This run uses the ASAP7 PDK with modified .lib files. The gates' delay, capacitance and power values were changed, so the results differ from those of the original ASAP7. The other PDK files (.lef, .gds, wire RC) are unchanged.

==> config.mk <==
export PLATFORM = asap7
export DESIGN_NAME = sample_framer
export DESIGN_NICKNAME = d
export VERILOG_FILES = /design/src/rtl/sample_framer.sv
export SDC_FILE = /design/constraint.sdc
export NUM_CORES = 1
export LEC_CHECK = 0
export BC_NLDM_LIB_FILES = /design/modified/asap7sc7p5t_AO_RVT_FF_nldm_211120.lib /design/modified/asap7sc7p5t_INVBUF_RVT_FF_nldm_220122.lib /design/modified/asap7sc7p5t_OA_RVT_FF_nldm_211120.lib /design/modified/asap7sc7p5t_SIMPLE_RVT_FF_nldm_211120.lib /design/modified/asap7sc7p5t_SEQ_RVT_FF_nldm_220123.lib
export BUFFER_PORTS_ARGS = -buffer_cell BUFx2_ASAP7_75t_R
export CAP_MARGIN = 20
export CORE_AREA = 1.5 1.5 25.3 25.5
export CORNER = BC
export CTS_CLUSTER_DIAMETER = 25
export DETAILED_ROUTE_END_ITERATION = 16
export DIE_AREA = 0 0 26.8 27
export MAX_ROUTING_LAYER = M5
export PLACE_DENSITY_LB_ADDON = 0.2
export SETUP_SLACK_MARGIN = 5.0
export SLEW_MARGIN = 30
export SYNTH_ARGS = -nofsm -noshare
export SYNTH_HDL_FRONTEND = slang
export SYNTH_SLANG_ARGS = --single-unit
==> constraint.sdc <==
# times in ps, capacitances in fF
create_clock -name clk -period 185 [get_ports clk]
set_input_delay 37 -clock clk [delete_from_list [all_inputs] [get_ports clk]]
set_output_delay 37 -clock clk [all_outputs]
set_load 1 [all_outputs]
==> src/rtl/sample_framer.sv <==
// Sample framer: buffers accepted samples in a FIFO, tags frame boundaries
// and presents them through a registered valid/ready output stage.
module sample_framer #(
  parameter int SIZE_DATA  = 16,
  parameter int FRAME_LEN  = 8,
  parameter int FIFO_DEPTH = 16
) (
  input  logic                          clk,
  input  logic                          reset,
  input  logic signed [SIZE_DATA-1:0]   input_data,
  input  logic                          input_valid,
  output logic signed [SIZE_DATA-1:0]   out_data,
  output logic                          out_first,
  output logic                          out_last,
  output logic                          out_valid,
  input  logic                          out_ready,
  output logic [$clog2(FIFO_DEPTH):0]   fifo_level,
  output logic [15:0]                   overflow_count
);

  localparam int AW = $clog2(FIFO_DEPTH);
  localparam int LW = AW + 1;
  localparam int IW = $clog2(FRAME_LEN);
  localparam int EW = SIZE_DATA + 2;

  // Stream handshake: a sample transfers on a rising edge where out_valid and
  // out_ready are both high; out_valid is purely registered.

  logic [EW-1:0] mem [FIFO_DEPTH];
  logic [AW-1:0] wr_ptr, rd_ptr;
  logic [IW-1:0] idx;
  logic          full, empty;
  logic          push, pop;
  logic [LW-1:0] level_next;
  logic          tag_first, tag_last;
  logic [EW-1:0] head;

  // full is the registered flag, so a write into a full FIFO is dropped even
  // when the output stage pops in the same cycle.
  assign push      = input_valid && !full;
  assign pop       = !empty && (!out_valid || out_ready);
  assign tag_first = (idx == '0);
  assign tag_last  = (idx == IW'(FRAME_LEN - 1));
  assign head      = mem[rd_ptr];

  always_comb begin
    level_next = fifo_level;
    if (push && !pop)
      level_next = fifo_level + LW'(1);
    else if (!push && pop)
      level_next = fifo_level - LW'(1);
  end

  always_ff @(posedge clk) begin
    if (push)
      mem[wr_ptr] <= {tag_first, tag_last, input_data};
  end

  always_ff @(posedge clk or negedge reset) begin
    if (!reset) begin
      wr_ptr         <= '0;
      rd_ptr         <= '0;
      idx            <= '0;
      fifo_level     <= '0;
      full           <= 1'b0;
      empty          <= 1'b1;
      overflow_count <= '0;
    end else begin
      fifo_level <= level_next;
      full       <= (level_next == LW'(FIFO_DEPTH));
      empty      <= (level_next == '0);
      if (push) begin
        wr_ptr <= wr_ptr + AW'(1);
        idx    <= tag_last ? '0 : idx + IW'(1);
      end
      if (pop)
        rd_ptr <= rd_ptr + AW'(1);
      if (input_valid && full && overflow_count != 16'hFFFF)
        overflow_count <= overflow_count + 16'd1;
    end
  end

  always_ff @(posedge clk or negedge reset) begin
    if (!reset) begin
      out_data  <= '0;
      out_first <= 1'b0;
      out_last  <= 1'b0;
      out_valid <= 1'b0;
    end else if (pop) begin
      out_first <= head[EW-1];
      out_last  <= head[EW-2];
      out_data  <= head[SIZE_DATA-1:0];
      out_valid <= 1'b1;
    end else if (out_valid && out_ready) begin
      out_valid <= 1'b0;
    end
  end

endmodule

==> asap7_excerpts/config.mk <==
# From asap7/config.mk (excerpt)
# The design's config.mk overrides what is set with ?=.
export DONT_USE_CELLS          = *x1p*_ASAP7* *xp*_ASAP7*
export DONT_USE_CELLS          += SDF* ICG*
export IO_PLACER_H             ?= M4
export IO_PLACER_V             ?= M5
export PLACE_DENSITY ?= 0.60
export MIN_ROUTING_LAYER       ?= M2
export MIN_CLK_ROUTING_LAYER   ?= M4
export MAX_ROUTING_LAYER       ?= M7
==> asap7_excerpts/tech.lef <==
# From asap7/lef/asap7_tech_1x_201209.lef (excerpt)
LAYER M2
  TYPE ROUTING ;
  DIRECTION HORIZONTAL ;
  WIDTH 0.018 ;
  PITCH 0.045 0.036 ;
END M2
LAYER M3
  TYPE ROUTING ;
  DIRECTION VERTICAL ;
  PITCH 0.036 ;
  WIDTH 0.018 ;
END M3
LAYER M4
  TYPE ROUTING ;
  DIRECTION HORIZONTAL ;
  PITCH 0.048 ;
  WIDTH 0.024 ;
END M4
LAYER M5
  TYPE ROUTING ;
  DIRECTION VERTICAL ;
  PITCH 0.048 ;
  WIDTH 0.024 ;
END M5
LAYER M6
  TYPE ROUTING ;
  DIRECTION HORIZONTAL ;
  PITCH 0.064 ;
  WIDTH 0.032 ;
END M6
LAYER M7
  TYPE ROUTING ;
  DIRECTION VERTICAL ;
  PITCH 0.064 ;
  WIDTH 0.032 ;
  TYPE ROUTING ;
  DIRECTION VERTICAL ;
END M7
# From asap7/lef/asap7sc7p5t_28_R_1x_220121a.lef (excerpt)
SITE asap7sc7p5t
  CLASS CORE ;
  SIZE 0.054 BY 0.270 ;
END asap7sc7p5t
==> asap7_excerpts/setRC.tcl <==
# From asap7/setRC.tcl (excerpt)
# Resistance in kohm and capacitance in fF, per um of wire. Final timing uses extracted values instead.
set_layer_rc -layer M2 -resistance 4.62311E-02 -capacitance 1.84542E-01
set_layer_rc -layer M3 -resistance 3.63251E-02 -capacitance 1.53955E-01
set_layer_rc -layer M4 -resistance 2.03083E-02 -capacitance 1.89434E-01
set_layer_rc -layer M5 -resistance 1.93005E-02 -capacitance 1.71593E-01
set_layer_rc -layer M6 -resistance 1.18619E-02 -capacitance 1.76146E-01
set_layer_rc -layer M7 -resistance 1.25311E-02 -capacitance 1.47030E-01
set_wire_rc -signal -resistance 3.23151E-02 -capacitance 1.73323E-01
set_wire_rc -clock -resistance 5.13971E-02 -capacitance 1.44549E-01
==> asap7_excerpts/modified/cells.lib <==
/* modified .lib: these are not the original PDK's values */
/* Excerpt of the modified library that the flow read. Cells: for some kinds of gate, the type with
   the most total area after synthesis (run 1). It also covers part of the worst setup path after
   layout (run 1). Delay tables are given for some arcs of that path, cut to the rows and columns
   near its slews and loads. Where several tables fit an arc's edges, the slowest sets its delay;
   tables that set no delay on this path are left out. The other tables are samples, cut to their
   first index points. All files have the units and conditions of the first. Other cells, attributes
   and tables are omitted. */
/* /design/modified/asap7sc7p5t_AO_RVT_FF_nldm_211120.lib (modified) */
library (asap7sc7p5t_AO_RVT_FF_nldm_211120) {
  delay_model : table_lookup;
  capacitive_load_unit (1,ff);
  leakage_power_unit : "1pW";
  time_unit : "1ps";
  voltage_unit : "1V";
  nom_voltage : 0.77;
  lu_table_template (delay_template_7x7_x1) {
    variable_1 : input_net_transition;
    variable_2 : total_output_net_capacitance;
  }
  power_lut_template (power_template_7x7_x1) {
    variable_1 : input_transition_time;
    variable_2 : total_output_net_capacitance;
  }
  cell (AO21x1_ASAP7_75t_R) {
    area : 0.08748;
    leakage_power () {
      value : 80.3748;
    }
    pin (Y) {
      direction : output;
      function : "(A1 * A2) + (B)";
      timing () {
        related_pin : "A1";
        timing_sense : positive_unate;
        timing_type : combinational;
        cell_rise (delay_template_7x7_x1) {
          index_1 ("5, 10, 20");
          index_2 ("0.72, 1.44");
          values ( \
            "13.1669, 15.5959", \
            "14.1044, 16.5374", \
            "15.6567, 18.1341" \
          );
        }
      }
      internal_power () {
        related_pin : "B";
        when : "(!A1 * !A2)";
        rise_power (power_template_7x7_x1) {
          index_1 ("5, 10, 20");
          index_2 ("0.72, 1.44");
          values ( \
            "0.142002, 0.148682", \
            "0.135183, 0.140681", \
            "0.131191, 0.136174" \
          );
        }
      }
    }
    pin (A1) {
      direction : input;
      capacitance : 0.613808;
    }
    pin (A2) {
      direction : input;
      capacitance : 0.627831;
    }
    pin (B) {
      direction : input;
      capacitance : 0.628118;
    }
  }
}
/* /design/modified/asap7sc7p5t_INVBUF_RVT_FF_nldm_220122.lib (modified) */
library (asap7sc7p5t_INVBUF_RVT_FF_nldm_211120) {
  lu_table_template (delay_template_7x7_x1) {
    variable_1 : input_net_transition;
    variable_2 : total_output_net_capacitance;
  }
  cell (BUFx2_ASAP7_75t_R) {
    area : 0.0729;
    leakage_power () {
      value : 62.6246;
    }
    pin (Y) {
      direction : output;
      function : "A";
    }
    pin (A) {
      direction : input;
      capacitance : 0.502027;
    }
  }
  cell (BUFx6f_ASAP7_75t_R) {
    area : 0.1458;
    pin (Y) {
      direction : output;
      function : "A";
      timing () {
        related_pin : "A";
        timing_sense : positive_unate;
        timing_type : combinational;
        cell_rise (delay_template_7x7_x1) {
          index_1 ("5, 10, 20");
          index_2 ("11.52, 23.04, 46.08");
          values ( \
            "10.5966, 14.2114, 21.2198", \
            "11.6294, 15.2427, 22.2275", \
            "13.3495, 16.9848, 23.9839" \
          );
        }
      }
    }
    pin (A) {
      direction : input;
      capacitance : 1.15985;
    }
  }
  cell (INVx1_ASAP7_75t_R) {
    area : 0.04374;
    leakage_power () {
      value : 25.1145;
    }
    pin (Y) {
      direction : output;
      function : "!A";
    }
    pin (A) {
      direction : input;
      capacitance : 0.676879;
    }
  }
  cell (INVx3_ASAP7_75t_R) {
    area : 0.0729;
    pin (Y) {
      direction : output;
      function : "!A";
      timing () {
        related_pin : "A";
        timing_sense : negative_unate;
        timing_type : combinational;
        cell_rise (delay_template_7x7_x1) {
          index_1 ("5, 10");
          index_2 ("2.88, 5.76");
          values ( \
            "5.42503, 7.90936", \
            "6.95415, 9.55522" \
          );
        }
      }
    }
    pin (A) {
      direction : input;
      capacitance : 1.93986;
    }
  }
}
/* /design/modified/asap7sc7p5t_OA_RVT_FF_nldm_211120.lib (modified) */
library (asap7sc7p5t_OA_RVT_FF_nldm_211120) {
  lu_table_template (delay_template_7x7_x1) {
    variable_1 : input_net_transition;
    variable_2 : total_output_net_capacitance;
  }
  cell (OA211x2_ASAP7_75t_R) {
    area : 0.11664;
    leakage_power () {
      value : 90.0934;
    }
    pin (Y) {
      direction : output;
      function : "(A1 * B * C) + (A2 * B * C)";
      timing () {
        related_pin : "B";
        timing_sense : positive_unate;
        timing_type : combinational;
        when : "(A1 * A2 * C)";
        cell_fall (delay_template_7x7_x1) {
          index_1 ("5, 10");
          index_2 ("1.44, 2.88, 5.76");
          values ( \
            "20.7124, 23.0443, 26.7485", \
            "21.9951, 24.3244, 28.0371" \
          );
        }
      }
    }
    pin (A1) {
      direction : input;
      capacitance : 0.476226;
    }
    pin (A2) {
      direction : input;
      capacitance : 0.501969;
    }
    pin (B) {
      direction : input;
      capacitance : 0.384575;
    }
    pin (C) {
      direction : input;
      capacitance : 0.39359;
    }
  }
}
/* /design/modified/asap7sc7p5t_SIMPLE_RVT_FF_nldm_211120.lib (modified) */
library (asap7sc7p5t_SIMPLE_RVT_FF_nldm_250407) {
  lu_table_template (delay_template_7x7) {
    variable_1 : input_net_transition;
    variable_2 : total_output_net_capacitance;
  }
  power_lut_template (power_template_7x7) {
    variable_1 : input_transition_time;
    variable_2 : total_output_net_capacitance;
  }
  cell (AND2x2_ASAP7_75t_R) {
    area : 0.08748;
    cell_leakage_power : 44.7809;
    leakage_power () {
      value : 44.7809;
    }
    pin (Y) {
      direction : output;
      function : "(A * B)";
      timing () {
        related_pin : "A";
        timing_sense : positive_unate;
        timing_type : combinational;
        cell_rise (delay_template_7x7) {
          index_1 ("5, 10, 20");
          index_2 ("1.44, 2.88");
          values ( \
            "10.9948, 12.8775", \
            "11.7287, 13.6096", \
            "13.0384, 14.9293" \
          );
        }
      }
    }
    pin (A) {
      direction : input;
      capacitance : 0.695598;
    }
    pin (B) {
      direction : input;
      capacitance : 0.709724;
    }
  }
  cell (NAND2x1_ASAP7_75t_R) {
    area : 0.08748;
    cell_leakage_power : 36.5114;
    leakage_power () {
      value : 36.5114;
    }
    pin (Y) {
      direction : output;
      function : "(!A) + (!B)";
      timing () {
        related_pin : "A";
        timing_sense : negative_unate;
        timing_type : combinational;
        cell_fall (delay_template_7x7) {
          index_1 ("5, 10");
          index_2 ("0.72, 1.44");
          values ( \
            "6.34958, 8.02953", \
            "7.30993, 9.17502" \
          );
        }
      }
      internal_power () {
        related_pin : "B";
        rise_power (power_template_7x7) {
          index_1 ("5, 10, 20");
          index_2 ("0.72, 1.44");
          values ( \
            "0.32374, 0.353953", \
            "0.29527, 0.321483", \
            "0.285205, 0.300886" \
          );
        }
      }
    }
    pin (A) {
      direction : input;
      capacitance : 1.13293;
    }
    pin (B) {
      direction : input;
      capacitance : 1.13458;
    }
  }
  cell (NOR2x1_ASAP7_75t_R) {
    area : 0.08748;
    cell_leakage_power : 33.0285;
    leakage_power () {
      value : 33.0285;
    }
    pin (Y) {
      direction : output;
      function : "(!A * !B)";
      timing () {
        related_pin : "A";
        timing_sense : negative_unate;
        timing_type : combinational;
        cell_rise (delay_template_7x7) {
          index_1 ("5, 10");
          index_2 ("0.72, 1.44");
          values ( \
            "7.48223, 9.5654", \
            "8.8262, 10.9759" \
          );
        }
      }
    }
    pin (A) {
      direction : input;
      capacitance : 1.29643;
    }
    pin (B) {
      direction : input;
      capacitance : 1.31399;
    }
  }
  cell (OR4x1_ASAP7_75t_R) {
    area : 0.10206;
    cell_leakage_power : 56.6808;
    leakage_power () {
      value : 56.6808;
    }
    pin (Y) {
      direction : output;
      function : "(A) + (B) + (C) + (D)";
      timing () {
        related_pin : "D";
        timing_sense : positive_unate;
        timing_type : combinational;
        cell_fall (delay_template_7x7) {
          index_1 ("5, 10, 20");
          index_2 ("0.72, 1.44");
          values ( \
            "23.4392, 26.0867", \
            "24.1706, 26.8162", \
            "25.5563, 28.2091" \
          );
        }
      }
    }
    pin (A) {
      direction : input;
      capacitance : 0.670069;
    }
    pin (B) {
      direction : input;
      capacitance : 0.625918;
    }
    pin (C) {
      direction : input;
      capacitance : 0.624581;
    }
    pin (D) {
      direction : input;
      capacitance : 0.643052;
    }
  }
  cell (TIEHIx1_ASAP7_75t_R) {
    area : 0.04374;
    cell_leakage_power : 0.432423;
    leakage_power () {
      value : 0.432423;
    }
    pin (H) {
      direction : output;
      function : "1";
    }
  }
  cell (XNOR2x2_ASAP7_75t_R) {
    area : 0.16038;
    cell_leakage_power : 84.9008;
    leakage_power () {
      value : 84.9008;
    }
    pin (Y) {
      direction : output;
      function : "(A * B) + (!A * !B)";
      timing () {
        related_pin : "A";
        timing_sense : non_unate;
        timing_type : combinational;
        cell_rise (delay_template_7x7) {
          index_1 ("5, 10");
          index_2 ("1.44, 2.88, 5.76");
          values ( \
            "16.1735, 17.9421, 21.1173", \
            "17.0747, 18.8475, 22.0196" \
          );
        }
      }
    }
    pin (A) {
      direction : input;
      capacitance : 0.876614;
    }
    pin (B) {
      direction : input;
      capacitance : 0.821615;
    }
  }
}
/* /design/modified/asap7sc7p5t_SEQ_RVT_FF_nldm_220123.lib (modified) */
library (asap7sc7p5t_SEQ_RVT_FF_nldm_220123) {
  lu_table_template (delay_template_7x7) {
    variable_1 : input_net_transition;
    variable_2 : total_output_net_capacitance;
  }
  power_lut_template (passive_power_template_7x1) {
    variable_1 : input_transition_time;
  }
  cell (DFFASRHQNx1_ASAP7_75t_R) {
    area : 0.37908;
    pin (QN) {
      direction : output;
      function : "IQN";
      timing () {
        related_pin : "CLK";
        timing_sense : non_unate;
        timing_type : rising_edge;
        cell_fall (delay_template_7x7) {
          index_1 ("5, 10");
          index_2 ("0.72, 1.44, 2.88");
          values ( \
            "37.2528, 41.2495, 47.6917", \
            "38.8157, 42.8175, 49.2604" \
          );
        }
      }
    }
    pin (CLK) {
      direction : input;
      capacitance : 0.422648;
    }
    pin (D) {
      direction : input;
      capacitance : 0.52368;
    }
    pin (RESETN) {
      direction : input;
      capacitance : 0.674444;
    }
    pin (SETN) {
      direction : input;
      capacitance : 0.978146;
    }
    ff (IQN,IQNN) {
      clear : "!SETN";
      clocked_on : "CLK";
      next_state : "!D";
      preset : "!RESETN";
    }
  }
  cell (DFFHQNx1_ASAP7_75t_R) {
    area : 0.2916;
    leakage_power () {
      value : 102.475;
    }
    pin (QN) {
      direction : output;
      function : "IQN";
    }
    pin (CLK) {
      direction : input;
      capacitance : 0.438488;
      internal_power () {
        when : "(!D * !QN)";
        fall_power (passive_power_template_7x1) {
          index_1 ("5, 10, 20");
          values ( \
            "1.25549, 1.24536, 1.23634" \
          );
        }
      }
    }
    pin (D) {
      direction : input;
      capacitance : 0.521934;
    }
    ff (IQN,IQNN) {
      clocked_on : "CLK";
      next_state : "!D";
    }
  }
}
Results with the modified .lib:
Yosys cells after proc, flatten, opt, wreduce, memory -nomap -nowiden

Memory sizes are Yosys's and may differ from the RTL's. A register that Yosys moved wholly into a read port is not among the register bits.
Index checks and enable logic that the tools add are counted.

Add/subtract/negate cells: 6
Multiply operators: 0
Divide/modulo/power cells: 0
Order comparisons: 0
Equal/unequal tests: 3
Shift-type cells: 0
Muxes and demuxes: 7
Bitwise gates (word level): 0
Reductions and logical operators: 17

Operators by type and width:

| operator              | count |
|---|---|
| $add 16x1->16 const B | 1 |
| $ne 16x16->1 const B  | 1 |
| $mux 5                | 2 |
| $add 4x1->4 const B   | 2 |
| $logic_and 1x1->1     | 7 |
| $logic_not 1->1       | 6 |
| $add 5x1->5 const B   | 1 |
| $eq 5x5->1 const B    | 1 |
| $logic_not 5->1       | 1 |
| $sub 5x1->5 const B   | 1 |
| $mux 1                | 4 |
| $add 3x1->3 const B   | 1 |
| $eq 3x3->1 const B    | 1 |
| $logic_not 3->1       | 1 |
| $mux 3                | 1 |
| $reduce_bool 2->1     | 1 |
| $logic_or 1x1->1      | 1 |

Register bits after elaboration: 35
Latch bits: 0
Bits in writable memories: 288
Memory bits (read-only): 0
Bits of input ports: 20
Logic and storage cells: 42
Memories kept: 1

Memories:

| memory | depth | bits a word | rd ports | clocked after Yosys merged registers in | wr ports | line | source |
|---|---|---|---|---|---|---|---|
| mem    | 16    | 18          | 1        | 1                                       | 1        | 29   | `logic [EW-1:0] mem [FIFO_DEPTH];` |

Depth between registers and ports, before layout

Gate-level depths: netlist (run 1).

Word-level depth: 7
Depth in mapped cells: 8
Gate-level depth less buffers: 6

Least setup slack after synthesis (run 1)

OpenSTA, ideal clock, no wires.

Path type: register to register
Start point: register overflow_count[1]
End point: register overflow_count[10]
Arrival time: 190.2 ps
Setup slack: -20.7 ps
Stages on the path, launching flop included: 7
Path through: DFFASRHQNx1 > OR5x1 > OR5x1 > OR2x2 > BUFx6f > OR3x1 > AOI21x1

Cells in the longest elaborated chain, start to end: 2
Elaborated cells on any way between the ends: 3
Those cells by class: add/sub (1); eq/ne (1); reduce/logical (1)

RTL lines:

| what                                                                  | line | source |
|---|---|---|
| start: declaration                                                    | 18   | `output logic [15:0] overflow_count` |
| start signal: assignment                                              | 79   | `overflow_count <= overflow_count + 16'd1;` |
| parallel branches: the longest is 2 deep, another holds $add 16x1->16 | -    |  |

Several ways; the timed one is not identified.
A chain may end at the register's enable or synchronous reset.

The excerpt's cells in the synthesized netlist (run 1)

Instances and area:

| library cell                  | count | area (µm²) |
|---|---|---|
| DFFHQNx1                      | 288   | 83.981 |
| NAND2x1                       | 261   | 22.832 |
| AO21x1                        | 237   | 20.733 |
| DFFASRHQNx1                   | 53    | 20.091 |
| NOR2x1                        | 223   | 19.508 |
| OA211x2                       | 113   | 13.180 |
| BUFx2                         | 132   | 9.623 |
| INVx1                         | 146   | 6.386 |
| OR4x1                         | 38    | 3.878 |
| AND2x2                        | 35    | 3.062 |
| XNOR2x2                       | 19    | 3.047 |
| BUFx6f                        | 1     | 0.146 |
| TIEHIx1                       | 1     | 0.044 |
| types not in the excerpt (15) | 148   | 16.344 |
| all cells                     | 1,695 | 222.855 |

Worst setup path after layout (run 1), arc by arc

With extracted wires. A load is pins plus wire; the timer also models wire resistance, so a delay can differ from the table's value at that load.

Path type: register to register
Clock arrival at the launching flip-flop: 41.6 ps

Arcs:

| library cell | pins    | transitions | input wire delay (ps) | slew at the input (ps) | fanout | load (fF) | arc delay (ps) | output arrival (ps) |
|---|---|---|---|---|---|---|---|---|
| DFFASRHQNx1  | CLK->QN | rise->fall  | 0.0                   | 8.9                    | 1      | 0.65      | 38.1           | 79.7 |
| BUFx3        | A->Y    | fall->fall  | 0.0                   | 13.9                   | 2      | 4.40      | 11.8           | 91.5 |
| INVx3        | A->Y    | fall->rise  | 0.5                   | 7.9                    | 3      | 3.65      | 6.9            | 99.0 |
| BUFx6f       | A->Y    | rise->rise  | 0.2                   | 9.3                    | 32     | 39.65     | 14.4           | 113.5 |
| BUFx4f       | A->Y    | rise->rise  | 14.8                  | 53.6                   | 4      | 3.48      | 14.7           | 143.0 |
| NAND2x1      | A->Y    | rise->fall  | 0.2                   | 6.7                    | 1      | 0.48      | 6.1            | 149.3 |
| OA211x2      | C->Y    | fall->fall  | 0.0                   | 9.8                    | 1      | 0.72      | 22.0           | 171.4 |
| OR4x1        | D->Y    | fall->fall  | 0.1                   | 7.5                    | 1      | 0.52      | 23.1           | 194.5 |
| OA211x2      | B->Y    | fall->fall  | 0.0                   | 8.1                    | 1      | 0.63      | 20.2           | 214.7 |

Arrival time: 214.7 ps
Required time: 221.4 ps
Setup slack: 6.6 ps

Results with the modified .lib:
==> summary.md, run 1 <==
| Metric | Value |
|---|---|
| Outcome | finished clean |
| Initial Util | 39.5% |
| Worst setup SP type | register |
| Crit-path max FO | 32 |
| Max transition margin | 79.6% |
| Routed vias/inst | around 7.4 |
| Total track usage | about 10% |
| Setup slack after layout | 6.64 ps |
| Vias in the first global route | 13000 |
| Min cycle time layout | around 180 ps |
| Storage cell area | around 100 um2 |
| Final-report hold violation count | 0 |
| Most common cell in the netlist | DFFHQNx1 |
| Worst EP required | ~220 ps |
| M4 WL | ~300 um |
| Total Negative Setup Slacks | 0 ps |
| First-pass GRT wire length | about 7300 um |
| Placed Area | about 240 um2 |
| Clock Skews | 4.48 ps |
| Routed WL | slightly below 5000 um |
| Crit-path slowest cell | DFFASRHQNx1 |
| Post-Syn Area per Cell | 0.131 um2 |
| Synth Cell Area | between 200 and 250 um2 |
| Post-synth cell types | 28 |
| Multi-input logic area | around 100 um2 |
| Worst path max stage delay | roughly 38 ps |
| DR iter-0 viols | between 300 and 400 |
| Top post-synthesis cells by count | DFFHQNx1, NAND2x1, AO21x1 |
| Sequential share of the synthesized area | between 40 and 50% |
| Power Density | about 83000 mW/mm2 |
| Synth-to-layout area growth | 10.5% |
| Clock-pin slew on the worst setup and hold paths | between 10 and 15 ps |
| CP arrival | 215 ps |
| GP Congestion | ~0.60 |
| Maximum capacitance violations | 0 |
| CTS Buf Count | 20 |
| Clock Tree Buf Depth | 3 |
| Setup Crit Path Kind | register to register |
| Top-area cell type share of the netlist area | a little under two fifths |
| Core box area | 565 um2 |
| H-Tree Depth | 1 |
| Root Driver | BUFx8 |
| N_diodes | 0 |
| Num ports | 60 |
| GRT Residual Overflow | 0 |
| DP HPWL | 3250 um |
| Worst hold path class | input pin to async pin |
| Max IR drop VDD | 0.0164 V |
| Number of cell rows | between 80 and 90 |
| Achievable clock frequency | between 5 and 6 GHz |
| Cell count after synthesis | 1695 |
| # DRC | 0 |
| Place WS | between 7 and 8 ps |
| Utilization after layout | between 40 and 50% |
| Cell area after layout | 246 um2 |
| Synth Register Bits | ~340 |
| Post-synth ARST share | between 10% and 20% |
| M2 WL | about 2100 um |
| Synth Flop Type | DFFHQNx1 |
| M3 routed WL | roughly 2400 um |
| Vias | about 15000 |
| Worst setup EP type | register |
| Synth area leader | DFFHQNx1 |
| Pin count of the biggest net entering global routing | 43 |
| Die extent in y | approximately 27 um |
| Clock latency at the later pin of the worst-skew pair | 45 ps |
| Final slew viol count | 0 |
| RSZ-0062 raised after global routing | true |
| # port buffers | about 60 |
| Slew @ Worst Pin | 65.3 ps |
| ANT nets after route | 0 |
| Crit path cell chain | BUFx3 > INVx3 > BUFx6f > BUFx4f > NAND2x1 > OA211x2 > OR4x1 > OA211x2 |
| Die area | slightly above 700 um2 |
| Area contributors post-synth | DFFHQNx1, NAND2x1, AO21x1 |
| Share of cells above drive strength 1 | a little over a quarter |
| CTS tree | done |
| YS warnings | 1 |
| Leakage | about 110 nW |
| Tcrit/Tclk final | a little over nine tenths |
| Filler instances | between 2000 and 3000 |
| Crit path top cell by count | OA211x2 |
| Clock sinks | 341 |
| Post-DR wirelength/cell | 2.47 um |
| DR pass1 iterations | 4 |
| Nets | ~1800 |
| Pwr Total | approximately 20 mW |
| Final setup viols | 0 |
| Die width | around 27 um |
power breakdown:
group	internal [mW]	leakage (nW)	switching, mW
sequential	9.10	33.7	1.17
combinational	4.74	68.1	2.75
clock	1.73	5.32	0.888
total	15.6	107	4.81
placed cells by master (no fill, tap or decap), types with 34 or more instances in the layout:
master,n
DFFHQNx1,288
NAND2x1,259
AO21x1,236
NOR2x1,222
INVx1,144
OA211x2,113
BUFx3,79
BUFx2,63
OA21x2,60
DFFASRHQNx1,53
TIEHIx1,53
OR4x1,38
BUFx6f,36
AND2x2,34
cell type report:
class | instances | area share (%)
clock buffers | 28 | 2.92
clock inverters | 8 | 0.213
inverters | 146 | 2.61
multi-input cells | 1074 | 41.8
flip-flops and latches | 341 | 42.3
well taps | 176 | 2.08
tie cells | 53 | 0.942
repair buffers | 179 | 7.18
timing repair:
action / in CTS / in global routing
gates resized for setup: 0 / 6
hold buffers: 1 / 0
hold endpoints to repair: 26 / 0
setup endpoints to repair: 0 / 15
setup buffers: 0 / 8
sequential cells by signal, indices dropped and copies added (netlist names):
register        cells
empty               1
fifo_level          5
full                1
idx                 3
mem               288
out_data           16
out_first           1
out_last            1
out_valid           1
overflow_count     16
rd_ptr              4
wr_ptr              4
final timing paths:
kind                                          from            endpoint  slack, ps  cells past startpoint
worst max register to register           rd_ptr[1]        out_data[11]          7                      8
max in group asynchronous                    reset        out_data[11]        137                      3
worst max-delay path                     rd_ptr[1]        out_data[11]          7                      8
min in group clk                         out_ready           out_valid         10                      3
worst min-delay path                         reset        out_data[15]          4                      2
worst min register to register  overflow_count[15]  overflow_count[15]         41                      1
critical path, delay by kind of cell, from the launching register on:
| family | cells | cell delay, ps |
|---|---|---|
| AO/OA/AOI/OAI | 2 | 42 |
| flip-flops | 1 | 38 |
| AND/OR/NAND/NOR | 2 | 29 |
| buffers and inverters | 4 | 48 |
through the flow:
stage / instances / hold slack [ps]
global route: 2005 / 2.50
finish: 2005 / 3.85
floorplan: 1747 / 10.7
global placement: 1959 / 41.1
CTS: 1996 / 1.97
detailed placement: 1959 / 41.1
routing by layer:
metal | vias up | share of wire [%] | GRT usage, %
M5 | 0 | 2.3 | 1.39
M4 | 70 | 6.0 | 1.06
M3 | 594 | 49 | 16.3
M2 | 8370 | 43 | 19.5
M6 | 0 | 0 | -
M1 | 5770 | - | -
M7 | - | 0 | -
cells by family (layout without fill, tap and decap cells):
family | count (synthesis) | after routing | synth area share (%)
xor gates and xnor gates | 22 | 22 | 1.59
DFF | 341 | 341 | 46.7
and+or+nand+nor | 607 | 607 | 24.3
AOI/OAI and AO/OA | 445 | 445 | 20.1
buffers and inverters | 279 | 361 | 7.25
other | 1 | 53 | 0.0196
Power figures use the tool's default switching activity.
==> run 2: changes to the inputs <==
- ABC_AREA: not set -> 1
- CORE_AREA: 1.5 1.5 25.3 25.5 -> 1.5 1.5 26.2 26.4
- DIE_AREA: 0 0 26.8 27 -> 0 0 27.7 27.9
- HOLD_SLACK_MARGIN: not set -> 5.0
Results with the modified .lib:
==> run 2 against run 1 <==
  * Worst hold slack improved by 6.1 ps
  * Die area increased by 6.8%
  * Via count increased by 7.8%
  * Core utilization decreased by 0.15 points
  * Sequential share of layout area decreased by 2.8 points
  * Clock skew increased by 0.76 ps
  * Critical path depth decreased by 1
  * Sequential power about the same
  * First-iteration DRC count decreased by 11%
  * Critical path type unchanged
  * Critical endpoint is now mem[13][0]
==> summary.md, run 2 <==
| Metric | Value |
|---|---|
| Nets | 1953 |
| CP arrival | ~210 ps |
| Most frequent cells in the layout | DFFHQNx1, AO21x1, NAND2x1 |
| Hold path cells | 4 |
| Initial Util | approximately 40% |
| Grt M4 use | approximately 1.6% |
| GP Congestion | ~0.60 |
| Largest register FFs | about 290 |
| Cell count after synthesis | between 1500 and 2000 |
| Clock Tree Buf Depth | 3 |
| Pwr Total | approximately 23 mW |
| Hold_sp | out_ready |
| Place WS | 8.77 ps |
| Cell area after layout | 263 um2 |
| ANT nets after route | 0 |
| H-Tree Depth | 1 |
| Root Driver | BUFx8 |
| Outcome | finished clean |
| Min-Delay Endpoint | out_valid |
| Placed Area | 252 um2 |
| YS warnings | 1 |
| Clock sinks | 341 |
| Sequential share of the synthesized area | ~43% |
| Final slew viol count | 0 |
| Post-synth cell types | 34 |
| Die width | 27.7 um |
| GRT Residual Overflow | 0 |
| Num ports | 60 |
| M2 Use GR | between 20% and 30% |
| Commonest non-fill, non-tap cell in the layout | DFFHQNx1 |
| R2R depth | 7 |
| CTS tree | done |
| Worst hold path class | input pin to register |
| Total Negative Setup Slacks | 0 ps |
| N_diodes | 0 |
| Setup slack after layout | between 8 and 9 ps |
| Synth area leader | DFFHQNx1 |
| Worst setup EP type | register |
| DP HPWL | 3680 um |
| Min cycle time layout | approximately 180 ps |
| Pin count of the biggest net entering global routing | between 50 and 60 |
| Reg2Reg Launch Point | wr_ptr[3] |
| Synth Flop Type | DFFHQNx1 |
| Reg2reg end | mem[13][0] |
| Vias | 16000 |
| Number of cell rows | 91 |
| Total track usage | between 10% and 20% |
| DR iter-0 viols | between 300 and 400 |
| Routed WL | roughly 5500 um |
| Achievable clock frequency | approximately 5.7 GHz |
| # port buffers | 59 |
| Leakage | around 110 nW |
| Worst EP required | between 200 and 250 ps |
| DR pass1 iterations | 4 |
| Routed vias/inst | roughly 7.5 |
| Most common cell in the netlist | DFFHQNx1 |
| Vias in the first global route | 14600 |
| Slew @ Worst Pin | 75.5 ps |
| First-pass GRT wire length | 8350 um |
| Max transition margin | about 76% |
| Synth Register Bits | 341 |
| R2r setup slk | 9 ps |
| Worst setup SP type | register |
| Core box area | between 600 and 700 um2 |
| Final setup viols | 0 |
| Crit-path max FO | 14 |
| Die area | 773 um2 |
| Maximum capacitance violations | 0 |
| GRT busiest layer | M2 |
| Synth-to-layout area growth | 9.11% |
| RSZ-0062 raised after global routing | true |
| Top post-synthesis cells by count | DFFHQNx1, AO21x1, NAND2x1 |
| Max IR drop VDD | between 0.015 and 0.02 V |
| Synth Cell Area | 241 um2 |
| Clock latency at the later pin of the worst-skew pair | approximately 46 ps |
| Tcrit/Tclk final | 95.3% |
| Area contributors post-synth | DFFHQNx1, AO21x1, DFFASRHQNx1 |
| Power Density | a little under 90000 mW/mm2 |
| Top-area cell type share of the netlist area | between 30% and 40% |
| Largest regs | mem x288, out_data x16, overflow_count x16 |
| Grt M3 use | 17.6% |
| Final Hold Slack | between 9 and 10 ps |
| Clock-pin slew on the worst setup and hold paths | about 8.5 ps |
| Biggest register | mem |
| Post-Syn Area per Cell | 0.132 um2 |
| Die extent in y | around 28 um |
| Share of cells above drive strength 1 | 31.3% |
| CTS Buf Count | 20 |
| Post-DR wirelength/cell | approximately 2.6 um |
| Clock Skews | between 5 and 6 ps |
| Final-report hold violation count | 0 |
| # DRC | 0 |
| Setup Crit Path Kind | register to register |
| Post-synth ARST share | approximately 16% |
run 2: cell count changes in the layout (fill, tap and decap cells not counted), moves of 23 or more:
| cell | previous run | this run |
|---|---|---|
| OA211x2 | 113 | 0 |
| OA21x2 | 60 | 149 |
| AO21x2 | 1 | 24 |
| NOR2x1 | 222 | 155 |
| OAI21x1 | 7 | 127 |
| OAI22x1 | 0 | 53 |
| XOR2x2 | 2 | 27 |
| AO33x2 | 24 | 0 |
| AND3x1 | 5 | 55 |
| INVx1 | 144 | 105 |
| NAND2x1 | 259 | 171 |
| AND2x2 | 34 | 139 |
| OR4x1 | 38 | 4 |
run 2: layout make-up:
cell class | count | area, um2
multi-input combinational | 1206 | 119
inverter | 121 | 5.63
clock inverter | 3 | 0.233
clock buffer | 33 | 8.28
sequential | 341 | 104
tie | 53 | 2.32
fill | 2925 | 343
timing repair buffer | 190 | 18.4
tap | 182 | 5.31
run 2: worst max path at each step:
stage / startpoint / to / slack, ps / depth (start not counted)
6_report: wr_ptr[3] / mem[13][0] / 9 / 7
5_1_grt: wr_ptr[3] / mem[13][1] / 4 / 7
4_1_cts: out_valid / full / 6 / 6
3_5_place_dp: out_valid / full / 9 / 6
3_3_place_gp: input_valid / mem[2][15] / 9 / 8
2_1_floorplan: overflow_count[8] / overflow_count[0] / 4 / 6
run 2: logic make-up (layout without fill, tap and decap cells):
group,Yosys count,in the layout,synth area share [%]
xor+xnor,29,29,1.93
flops,341,341,43.1
other cells,1,53,0.0181
buf+inv,288,347,7.55
simple gates,540,540,19.8
compound gates,637,637,27.6
run 2: stage by stage:
step / util, % / std cells
5_1_grt: 43.5 / 2129
3_3_place_gp: 41.6 / 2065
6_report: 43.5 / 2129
3_5_place_dp: 41.6 / 2065
4_1_cts: 43.1 / 2107
2_1_floorplan: - / 1888
run 2: per-layer routing:
layer	vias up	wire length, um
M7	-	0
M4	83	379
M2	9080	2350
M1	6163	-
M3	632	2680
M5	0	141
M6	0	0
run 2: report_power, final:
part	internal, mW	leakage [nW]	switching (mW)
sequential	9.08	33.2	1.05
clock	1.98	5.93	0.905
combinational	6.14	71.8	4.04
run 2: critical path, stage by stage, from the launching register on:
cell and delay [ps]:
DFFASRHQNx1 53, BUFx3 14, NOR2x1 9, INVx1 13, OR4x1 30, BUFx3 19
NAND2x1 12, OA21x2 14
run 2: timing repair:
action / in CTS / in global routing
setup endpoints to repair: 0 / 23
hold buffers: 6 / 0
resized for setup: 0 / 11
hold endpoints to repair: 11 / 0
setup buffers: 0 / 21
==> run 3: changes to the inputs <==
- ABC_AREA: 1 -> not set
- CORE_AREA: 1.5 1.5 26.2 26.4 -> 1.5 1.5 25.3 25.5
- DIE_AREA: 0 0 27.7 27.9 -> 0 0 26.8 27
Results with the modified .lib:
==> run 3 against run 2 <==
  * Via count down 7.1%
  * Cell count fell by 5.7%
  * Die area is 6.4% lower
  * Wire length fell by 10%
  * Sequential share of layout area up 2.7 points
  * Sequential power is essentially flat
  * Setup slack got worse by 1.6 ps
  * Global-route usage shrank 0.78 points
  * Critical endpoint is now out_data[2]
  * Largest power group is now sequential cells
==> summary.md, run 3 (synthesis results as in run 1) <==
| Metric | Value |
|---|---|
| Placed cell count | about 2000 |
| Tcrit/Tclk final | between 90 and 100% |
| Grt M3 use | about 16% |
| Worst setup EP type | register |
| CTS tree | done |
| Nets | between 1500 and 2000 |
| Clock Skews | around 4.4 ps |
| Worst hold path class | input pin to async pin |
| DP HPWL | between 3000 and 4000 um |
| Min cycle time layout | approximately 180 ps |
| Grt M4 use | ~1.1% |
| Clock Tree Buf Depth | 3 |
| Final Hold Slack | 8.24 ps |
| GRT Residual Overflow | 0 |
| Achievable clock frequency | 5.62 GHz |
| GRT busiest layer | M2 |
| Post-route insts no fill | between 2000 and 2500 |
| Place WS | between 7 and 8 ps |
| M2 Use GR | 19.5% |
| RSZ-0062 raised after global routing | true |
| CP arrival | between 200 and 250 ps |
| DR pass1 iterations | 4 |
| Crit path buf inv count | 3 |
| GP Congestion | slightly above 0.6 |
| DR iter-0 viols | 368 |
| Final setup viols | 0 |
| Max transition margin | between 70 and 80% |
| Pwr Total | slightly above 20 mW |
| Die width | 26.8 um |
| Leakage | ~110 nW |
| Clock sinks | 341 |
| Power Density | 82700 mW/mm2 |
| Worst setup SP type | register |
| Largest register FFs | 288 |
| Largest delay contributor family on the critical path | compound AO/OA/AOI/OAI gates |
| Commonest non-fill, non-tap cell in the layout | DFFHQNx1 |
| Root Driver | BUFx8 |
| # DRC | 0 |
| Clock-pin slew on the worst setup and hold paths | between 8 and 9 ps |
| Setup slack after layout | 7.05 ps |
| Die area | just over 700 um2 |
| Worst path max stage delay | around 38 ps |
| # port buffers | 59 |
| Most frequent cells in the layout | DFFHQNx1, NAND2x1, AO21x1 |
| First-pass GRT wire length | around 7400 um |
| Maximum capacitance violations | 0 |
| CTS Buf Count | 20 |
| H-Tree Depth | 1 |
| Total Negative Setup Slacks | 0 ps |
| Vias | between 10000 and 15000 |
| Num ports | 60 |
| Die extent in y | 27 um |
| Share of cells above drive strength 1 | 26.8% |
| Max IR drop VDD | 0.0163 V |
| Final-report hold violation count | 0 |
| Largest regs | mem x288, out_data x16, overflow_count x16 |
| Slew @ Worst Pin | about 67 ps |
| Pin count of the biggest net entering global routing | 43 |
| Vias in the first global route | 13000 |
| Routed WL | 4970 um |
| Routed vias/inst | 7.38 |
| ANT nets after route | 0 |
| Core box area | between 500 and 600 um2 |
| Worst EP required | ~220 ps |
| Crit path cell chain | BUFx3 > INVx3 > BUFx6f > NAND2x1 > AO33x2 > OR4x1 > OA211x2 |
| Synth-to-layout area growth | 10.6% |
| Post-DR wirelength/cell | around 2.5 um |
| Clock latency at the later pin of the worst-skew pair | 46 ps |
| Outcome | finished clean |
| N_diodes | 0 |
| Initial Util | just under 40% |
| Number of cell rows | 88 |
| Total track usage | 10.3% |
| Final slew viol count | 0 |
| Biggest register | mem |
| Crit-path slowest cell | DFFASRHQNx1 |
| Setup Crit Path Kind | register to register |
| Crit-path max FO | 33 |
==> run 3: per-layer routing <==
metal / wire length, um / vias up
M7: 0 / -
M6: 0 / 0
M5: 113 / 0
M4: 290 / 74
M3: 2420 / 574
M2: 2150 / 8401
M1: - / 5776
==> run 3: final timing paths <==
check,endpoint,cells after the start,slack [ps],from
worst max-delay path,out_data[2],7,7,rd_ptr[1]
worst max register to register,out_data[2],7,7,rd_ptr[1]
min in group clk,out_valid,3,10,out_ready
max in group asynchronous,out_data[3],5,138,reset
worst min register to register,overflow_count[15],1,41,overflow_count[15]
worst min-delay path,fifo_level[4],4,8,reset
==> run 3: layout make-up <==
type / count / area [um2]
clock buffers: 28 / 7.19
clock inverters: 8 / 0.525
fillers: 2759 / 318
inverters: 146 / 6.43
multi-input cells: 1074 / 103
flip-flops and latches: 341 / 104
well taps: 176 / 5.13
tie cells: 53 / 2.32
repair buffers: 182 / 17.9
==> run 3: timing repair <==
item                                   CTS  global route
gates resized for setup                  0             6
hold buffers                             4             0
setup buffers                            0             8
setup endpoints to repair                0            15
endpoints found under the hold margin   27             0
==> run 3: power breakdown <==
group / switching [mW] / internal (mW)
Clock: 0.890 / 1.73
Sequential: 1.17 / 9.10
Combinational: 2.75 / 4.74
==> run 3: metrics by stage <==
stage / instance area [um2] / util [%]
finish: 246 / 43.6
global route: 246 / 43.6
CTS: 245 / 43.4
detailed placement: 237 / 42.0
global placement: 237 / 42.0
floorplan: 225 / -
==> run 3: tightest hold or removal path: stages <==
cell,delay (ps)
BUFx2,7
BUFx2,7
BUFx2,7
BUFx2,11
